File: src/rtl/empaquetador_pixeles_mem_pkg.sv
// Shared constants and types for the pixel packer and the pixel read buffer.
// Both blocks use the same MSB-first lane order and state encoding.
package empaquetador_pixeles_mem_pkg;

    localparam int unsigned DEF_MEM_WORD_BITS   = 32;
    localparam int unsigned DEF_PIXEL_BITS      = 8;
    localparam int unsigned DEF_PIXELS_PER_WORD = DEF_MEM_WORD_BITS / DEF_PIXEL_BITS;

    typedef enum logic [1:0] {
        E_VACIO = 2'd0,
        E_UNO   = 2'd1,
        E_LLENO = 2'd2
    } estado_t;

    // Lane k occupies [lane_lsb + PIXEL_BITS - 1 : lane_lsb]; lane 0 is the MSB lane.
    function automatic int unsigned lane_lsb(input int unsigned word_bits,
                                             input int unsigned pix_bits,
                                             input int unsigned k);
        return word_bits - pix_bits * (k + 1);
    endfunction

endpackage

File: src/rtl/empaquetador_pixeles_mem_ranura_palabra.sv
// One word slot of the ping-pong pair: lane writes, zero-pad on close,
// clear on consume. Exposes both the registered word and its next value.
module ranura_palabra
    import empaquetador_pixeles_mem_pkg::*;
#(
    parameter int unsigned MEM_WORD_BITS = DEF_MEM_WORD_BITS,
    parameter int unsigned PIXEL_BITS    = DEF_PIXEL_BITS,
    parameter int unsigned LANE_W        = 2
) (
    input  logic                     clk,
    input  logic                     reset,
    input  logic                     wr_en,
    input  logic [LANE_W-1:0]        lane,
    input  logic [PIXEL_BITS-1:0]    pixel,
    input  logic                     close,
    input  logic [LANE_W:0]          keep,
    input  logic                     clear,
    output logic [MEM_WORD_BITS-1:0] word_q,
    output logic                     full_q,
    output logic [MEM_WORD_BITS-1:0] word_c
);

    localparam int unsigned PIXELS_PER_WORD = MEM_WORD_BITS / PIXEL_BITS;
    localparam int unsigned KEEP_W          = LANE_W + 1;

    logic [MEM_WORD_BITS-1:0] word_d;
    logic                     full_d;

    // Pixel write happens before the pad, so a closing pixel survives the pad.
    always_comb begin
        word_d = word_q;
        full_d = full_q;
        if (clear) begin
            word_d = '0;
            full_d = 1'b0;
        end else begin
            for (int i = 0; i < int'(PIXELS_PER_WORD); i++) begin
                if (wr_en && (lane == LANE_W'(i))) begin
                    word_d[lane_lsb(MEM_WORD_BITS, PIXEL_BITS, i) +: PIXEL_BITS] = pixel;
                end
            end
            if (close) begin
                for (int i = 0; i < int'(PIXELS_PER_WORD); i++) begin
                    if (KEEP_W'(i) >= keep) begin
                        word_d[lane_lsb(MEM_WORD_BITS, PIXEL_BITS, i) +: PIXEL_BITS] = '0;
                    end
                end
                full_d = 1'b1;
            end
        end
    end

    assign word_c = word_d;

    always_ff @(posedge clk) begin
        if (reset) begin
            word_q <= '0;
            full_q <= 1'b0;
        end else begin
            word_q <= word_d;
            full_q <= full_d;
        end
    end

endmodule

File: src/rtl/empaquetador_pixeles_mem.sv
// Packs filter pixels MSB-first into memory words through an A/B slot pair
// and hands finished words to the memory writer with a valid/taken handshake.
module empaquetador_pixeles_mem
    import empaquetador_pixeles_mem_pkg::*;
#(
    parameter int unsigned MEM_WORD_BITS = DEF_MEM_WORD_BITS,
    parameter int unsigned PIXEL_BITS    = DEF_PIXEL_BITS
) (
    input  logic                     clk,
    input  logic                     reset,
    input  logic [PIXEL_BITS-1:0]    pixel_in,
    input  logic                     pixel_valid,
    output logic                     pixel_ready,
    input  logic                     flush,
    output logic [MEM_WORD_BITS-1:0] memory_data,
    output logic                     word_valid,
    input  logic                     word_taken
);

    localparam int unsigned PIXELS_PER_WORD = MEM_WORD_BITS / PIXEL_BITS;
    localparam int unsigned KW     = (PIXELS_PER_WORD > 1) ? $clog2(PIXELS_PER_WORD) : 1;
    localparam int unsigned KEEP_W = KW + 1;

    estado_t                  state_q, state_d;
    logic [KW-1:0]            k_q, k_d;
    logic                     fill_ptr_q, fill_ptr_d;
    logic                     rd_ptr_q, rd_ptr_d;
    logic                     flush_pend_q, flush_pend_d;
    logic                     pixel_ready_q, pixel_ready_d;
    logic                     word_valid_q, word_valid_d;
    logic [MEM_WORD_BITS-1:0] memory_data_q, memory_data_d;

    logic                     accept, consume, flush_req, last_lane;
    logic                     pixel_close, flush_close, close, fill_full;
    logic [KEEP_W-1:0]        keep;

    logic [MEM_WORD_BITS-1:0] word_a_q, word_b_q, word_a_c, word_b_c;
    logic                     full_a_q, full_b_q;

    always_comb begin
        fill_full = fill_ptr_q ? full_b_q : full_a_q;
        accept    = pixel_valid && pixel_ready_q && !fill_full;
        consume   = word_valid_q && word_taken;
        flush_req = flush || flush_pend_q;
        last_lane = (k_q == KW'(PIXELS_PER_WORD - 1));

        // A lane-3 pixel already completes the word; a flush alongside it adds nothing.
        pixel_close = accept && last_lane;
        flush_close = pixel_ready_q && flush_req && (accept || (k_q != '0)) && !pixel_close;
        close       = pixel_close || flush_close;
        keep        = KEEP_W'(k_q) + KEEP_W'(accept);

        // A flush that arrives while both slots are full waits for a free slot.
        flush_pend_d = !pixel_ready_q && flush_req;

        k_d = k_q;
        if (close) begin
            k_d = '0;
        end else if (accept) begin
            k_d = k_q + KW'(1);
        end

        fill_ptr_d = fill_ptr_q ^ close;
        rd_ptr_d   = rd_ptr_q ^ consume;

        state_d = state_q;
        case (state_q)
            E_VACIO: if (close) state_d = E_UNO;
            E_UNO: begin
                if (close && !consume) begin
                    state_d = E_LLENO;
                end else if (consume && !close) begin
                    state_d = E_VACIO;
                end
            end
            E_LLENO: if (consume && !close) state_d = E_UNO;
            default: state_d = E_VACIO;
        endcase

        pixel_ready_d = (state_d != E_LLENO);
        word_valid_d  = (state_d != E_VACIO);
        memory_data_d = rd_ptr_d ? word_b_c : word_a_c;
    end

    ranura_palabra #(
        .MEM_WORD_BITS (MEM_WORD_BITS),
        .PIXEL_BITS    (PIXEL_BITS),
        .LANE_W        (KW)
    ) u_ranura_a (
        .clk    (clk),
        .reset  (reset),
        .wr_en  (accept && !fill_ptr_q),
        .lane   (k_q),
        .pixel  (pixel_in),
        .close  (close && !fill_ptr_q),
        .keep   (keep),
        .clear  (consume && !rd_ptr_q),
        .word_q (word_a_q),
        .full_q (full_a_q),
        .word_c (word_a_c)
    );

    ranura_palabra #(
        .MEM_WORD_BITS (MEM_WORD_BITS),
        .PIXEL_BITS    (PIXEL_BITS),
        .LANE_W        (KW)
    ) u_ranura_b (
        .clk    (clk),
        .reset  (reset),
        .wr_en  (accept && fill_ptr_q),
        .lane   (k_q),
        .pixel  (pixel_in),
        .close  (close && fill_ptr_q),
        .keep   (keep),
        .clear  (consume && rd_ptr_q),
        .word_q (word_b_q),
        .full_q (full_b_q),
        .word_c (word_b_c)
    );

    always_ff @(posedge clk) begin
        if (reset) begin
            state_q       <= E_VACIO;
            k_q           <= '0;
            fill_ptr_q    <= 1'b0;
            rd_ptr_q      <= 1'b0;
            flush_pend_q  <= 1'b0;
            pixel_ready_q <= 1'b1;
            word_valid_q  <= 1'b0;
            memory_data_q <= '0;
        end else begin
            state_q       <= state_d;
            k_q           <= k_d;
            fill_ptr_q    <= fill_ptr_d;
            rd_ptr_q      <= rd_ptr_d;
            flush_pend_q  <= flush_pend_d;
            pixel_ready_q <= pixel_ready_d;
            word_valid_q  <= word_valid_d;
            memory_data_q <= memory_data_d;
        end
    end

    assign pixel_ready = pixel_ready_q;
    assign word_valid  = word_valid_q;
    assign memory_data = memory_data_q;

endmodule

File: config.mk
export PLATFORM = ihp-sg13g2
export DESIGN_NAME = empaquetador_pixeles_mem
export DESIGN_NICKNAME = d
export VERILOG_FILES = /design/src/rtl/empaquetador_pixeles_mem_pkg.sv /design/src/rtl/empaquetador_pixeles_mem_ranura_palabra.sv /design/src/rtl/empaquetador_pixeles_mem.sv
export SDC_FILE = /design/constraint.sdc
export NUM_CORES = 1
export LEC_CHECK = 0
export BUFFER_PORTS_ARGS = -buffer_cell sg13g2_buf_2
export CORE_UTILIZATION = 54
export CTS_CLUSTER_DIAMETER = 120
export CTS_CLUSTER_SIZE = 8
export DETAILED_ROUTE_END_ITERATION = 10
export PLACE_DENSITY = 0.88
export SLEW_MARGIN = 5
export SYNTH_ARGS = -nofsm -noshare
export SYNTH_HDL_FRONTEND = slang
export SYNTH_SLANG_ARGS = --single-unit
File: constraint.sdc
create_clock -name clk -period 1.19 [get_ports clk]
set_input_delay 0.0595 -clock clk [delete_from_list [all_inputs] [get_ports clk]]
set_output_delay 0.0595 -clock clk [all_outputs]
set_load 0.05 [all_outputs]
; ---- After elaboration in Yosys (flattened, before gate mapping)
; Index checks and enable logic that the tools add are counted.
; Widths: inputs -> output; s select.
[totals]
ff_bits = 107
latch_bits = 0
mem_bits_rw = 0
rom_bits = 0
in_bits = 13
output_inout_bits = 34
elab_cells = 94
memories = 0
[op_classes]
add_sub_neg = 2
mul = 0
div = 0
order_cmp = 4
n_eq_ne = 6
shift = 0
n_mux = 27
n_bitwise = 2
n_reduce_logical = 41
[ops]
columns = operator, n
row1 = $mux 32, 5
row2 = $mux 8, 16
row3 = $logic_and 1x1->1, 24
row4 = $mux 2, 4
row5 = $logic_not 1->1, 7
row6 = $eq 2x2->1 const B, 3
row7 = $ge 1x3->1 const A, 2
row8 = $ge 2x3->1 const A, 2
row9 = $pmux 2 s3, 1
row10 = $reduce_or 2->1, 3
row11 = $eq 2x1->1 const B, 2
row12 = $logic_not 2->1, 2
row13 = $reduce_bool 2->1, 2
row14 = $add 2x1->3, 1
row15 = $logic_or 1x1->1, 3
row16 = $add 2x1->2 const B, 1
row17 = $ne 2x2->1 const B, 1
row18 = $xor 1x1->1, 2
row19 = $mux 1, 1

; ---- Logic depth before layout (Yosys ltp)
[logic_depth]
ltp_word = 13
depth_mapped = 9

; ---- Modules after synthesis
; A second synthesis with hierarchy kept.
[hier_totals]
cells_unflattened = 531
hier_area_um2 = 9774.2
[by_module_without_submodules]
columns = mod, instances, cells_per_inst, area_each_um2
row1 = ranura_palabra, 2, 168, 3137.1
row2 = empaquetador_pixeles_mem, 1, 195, 3500.0

; ---- Least setup slack after synthesis
; No wires, ideal clock.
[synth_path]
path_type = register -> register
from = register pixel_ready_q (netlist: pixel_ready)
to = register u_ranura_a.word_q[0]
setup_time_ps = 122
arrival_time_ps = 1192
t_required_ps = 1068
path_slack_ps = -124
path_stages_with_launch = 9
synth_period_minus_slack_ps = 1314
cell_sequence = dfrbpq_1 -> buf_16 -> nand2_2 -> or3_1 -> a22oi_1 -> buf_4 -> a21o_2 -> buf_8 -> o21ai_1
[synth_between]
elab_chain_cells = 9
word_cells_on_any_way = 18
[synth_lines]
columns = element, line_no
row1 = from (decl), empaquetador_pixeles_mem.sv:29  ; logic pixel_ready_q, pixel_ready_d;
row2 = from (signal assigned), empaquetador_pixeles_mem.sv:137  ; pixel_ready_q <= pixel_ready_d;
row3 = "parallel branches: the longest is 7 deep, another holds $add 2x1->3", -
row4 = $mux 32 *, empaquetador_pixeles_mem_ranura_palabra.sv:42  ; if (close) begin
row5 = $mux 32 *, empaquetador_pixeles_mem_ranura_palabra.sv:33  ; if (clear) begin
row6 = to (signal assigned), empaquetador_pixeles_mem_ranura_palabra.sv:60  ; word_q <= word_d;
row7 = to (decl), empaquetador_pixeles_mem_ranura_palabra.sv:18  ; output logic [MEM_WORD_BITS-1:0] word_q,
; Mark *: on every way between the ends.
; A chain may end at the register's enable or synchronous reset.

; ---- Worst setup path after layout
[layout_path]
from = register k_q[1]
to = register u_ranura_b.word_q[2]
[layout_between]
elab_chain_cells = 8
word_cells_on_any_way = 16
[layout_lines]
columns = element, line_no
row1 = from (decl), empaquetador_pixeles_mem.sv:25  ; logic [KW-1:0] k_q, k_d;
row2 = from (signal assigned), empaquetador_pixeles_mem.sv:133  ; k_q <= k_d;
row3 = "parallel branches: the longest is 6 deep, another holds $add 2x1->3", -
row4 = $mux 32 *, empaquetador_pixeles_mem_ranura_palabra.sv:42
row5 = $mux 32 *, empaquetador_pixeles_mem_ranura_palabra.sv:33
row6 = to (signal assigned), empaquetador_pixeles_mem_ranura_palabra.sv:60
row7 = to (decl), empaquetador_pixeles_mem_ranura_palabra.sv:18
; Marked as above.

==> reports/qor.yml <==
critical_path:
  cp-end-kind: "flip-flop"
  worstPathArrival_ns: 1.56
  crit_type: "flip-flop to flip-flop"
  slowest_stage: "dfrbpq_1"
  cp-start-kind: "flip-flop"
  slowest_delay_ns: 0.29
  cpLargestDelayFamily: "simple AND/OR/NAND/NOR gates"
  cp_cell_sequence: "nand3_1 > or2_1 > a221oi_1 > buf_2 > nand2b_1 > a21oi_2"
  worst-path-buf-inv: 1
  critical_path_peak_fanout: 8
  required_ns: 1.41
detailed_routing:
  totalWireLength_um: 21600
  avgRoutedWirePerCell_um: 26.5
  num_vias: 4998
  drt-vias-per-instance: 6.15
  drc: 0
  postRouteAntennaNets: 0
  firstDrtPassIters: 6
  drtIter0Drc: 493
finish:
  fin_util_pct: 69.6
  syn_to_final_growth_pct: 24.9
  stdcell_area_mm2: 0.0125
  drive_gt1_share_pct: 21.5
  fill_cells: 779
  antenna_cells: 0
  num-nets-final: 823
synthesis:
  syn_avg_cell_area_um2: 17.6
  syn_area_mm2: 0.0100
  ys_types: 38
  ys_ff_latch: 107
  synth.top_cell.area_share_pct: 52.3
  synth_cells: 568
  synth_commonest_cells: "dfrbpq_1 (107), o21ai_1 (56), nand2_1 (52), a21oi_1 (37), mux2_1 (33)"
  synth_area_leaders: "dfrbpq_1 (52%), mux2_1 (6.0%), o21ai_1 (5.1%), nand2_1 (3.8%), a21oi_1 (3.4%)"
  yosysSeqAreaShare_pct: 52.3
  yosys_warnings: 1
  synthFlopType: "dfrbpq_1"
  post-synth-top-count-cell: "dfrbpq_1"
  yosysTopAreaCell: "dfrbpq_1"
placed_design:
  dp_slack_ns: -0.122
  place_area_mm2: 0.0112
  routabilityCongestion: 0.502
  port_buffers: 46
  dp_hpwl_um: 14400
floorplan:
  die_area_mm2: 0.0293
  io_pins: 47
  tap_cells: 0
  core_area_mm2: 0.0180
  num_rows: 35
  die-height_um: 171
  start_util_pct: 55.7
  die_w_um: 171
sta:
  worstMarginPinSlew_ns: 0.273
  finalCritPeriodShare_pct: 112
  setup_ws_ns: -0.146
  rsz0062_at_grt: "yes"
  period_needed_ns: 1.34
  maxSlewViolCount: 0
  fmax_ghz: 0.749
  fanout_violations: 1
  setup_tns_ns: -5.32
  holdWs_ns: 0.0212
  setup-violations-final: 89
  fin_skew_ns: 0.00828
  hold_viol_final: 0
  slew_headroom_pct: 89.1
worst_hold_path:
  min_path_type: "input port to flip-flop"
global_route:
  use_metal4_pct: 0.311
  grt_antenna_before_repair: 0
  grt-ovfl-total: 0
  grtUsagemetal2_pct: 24.5
  use_metal3_pct: 13.3
  grt_pass1_wl_um: 30900
  grt_start_max_net_pins: 17
  gr-max-usage-layer: "Metal2"
  grt_pass1_vias: 4630
  grtUsageTotal_pct: 9.22
flow_run:
  maxCapViolCount: 0
clock_tree:
  clockBufferDepth: 2
  cts-root-buf: "buf_4"
  cts.sinks: 107
  cts_tree: "built"
  htree_levels: 4
  clk_pin_slew_worst_paths_ns: 0.04
  cts-buffers-inserted: 17
  clkLatencyLatePin_ns: 0.34
pwr:
  max-vdd-ir-drop_mv: 12.7
  leakage_nw: 431
  powerDensity_mw_per_mm2: 661
outcome:
  violations: "max-fanout violations, negative setup slack"
  status: "finished, violations left"
[sequential cells by signal, indices dropped and copies added (netlist names)]
register / cells
fill_ptr_q: 1
flush_pend_q: 1
k_q: 2
memory_data: 32
pixel_ready: 1
rd_ptr_q: 1
state_q: 2
u_ranura_a.full_q: 1
u_ranura_a.word_q: 32
u_ranura_b.full_q: 1
u_ranura_b.word_q: 32
word_valid: 1
[placed cells by master (no fill, tap or decap), drive strengths merged, types with 11 or more instances in the layout]
cell	n
and2	22
dfrbpq	107
o21ai	56
nand2	54
tiehi	107
a21o	12
mux2	33
buf	179
nor2	24
inv	30
nand4	11
nand3	25
a21oi	47
nand2b	18
nor2b	34
[repair_timing]
action,in CTS,in global routing
gates resized for setup,17,58
pin swaps,18,64
hold buffers,9,0
setup buffers,15,20
hold endpoints to repair,12,0
setup endpoints to repair,66,95
[worst register-to-register path, delay by kind of cell, from the launching register on]
family,cells,stage delay [ns]
compound gates,2,0.32
buf+inv,1,0.18
flops,1,0.29
simple gates,3,0.43
[final timing paths]
path / start / endpoint / slack (ns) / cells past startpoint
max reg2reg: k_q[1] / u_ranura_b.word_q[2] / -0.15 / 6
min reg2reg: u_ranura_b.word_q[3] / u_ranura_b.word_q[3] / 0.32 / 2
max: k_q[1] / u_ranura_b.word_q[2] / -0.15 / 6
min: reset / k_q[1] / 0.02 / 3
[power breakdown]
part,switching [W],internal [W]
registers,0.0000476,0.00505
clock network,0.000879,0.00103
logic,0.000733,0.000522
[cells by family (layout without fill, tap and decap cells)]
| logic type | count (synthesis) | count (layout) | share of synthesized area, % |
|---|---|---|---|
| xor+xnor | 3 | 3 | 0.435 |
| other cells | 1 | 107 | 0.0725 |
| flops | 107 | 107 | 52.3 |
| buf+inv | 79 | 218 | 8.30 |
| compound gates | 126 | 126 | 13.0 |
| mux | 33 | 33 | 5.98 |
| simple gates | 219 | 219 | 19.9 |
[per-stage QoR]
stage | instances | total power, W
after floorplan | 674 | 0.00588
after global placement | 748 | 0.00609
after detailed placement | 748 | 0.00614
after CTS | 794 | 0.00808
after global routing | 813 | 0.00849
final | 813 | 0.00826
[per-layer routing]
layer	vias up	part of all wire [%]	routed length [um]
Metal1	2392	-	-
Metal2	2244	52	11100
Metal3	352	38	8220
Metal4	10	9.8	2110
Metal5	-	0.39	84
[area by class of cell]
cell class	count	area, um2	area share, %
sequential	107	5250	42.0
multi-input combinational	381	4100	32.8
timing repair buffer	171	1830	14.6
tie	107	777	6.21
clock buffer	17	392	3.13
inverter	25	136	1.09
clock inverter	5	27.2	0.218
(Power assumes the default switching activity.)
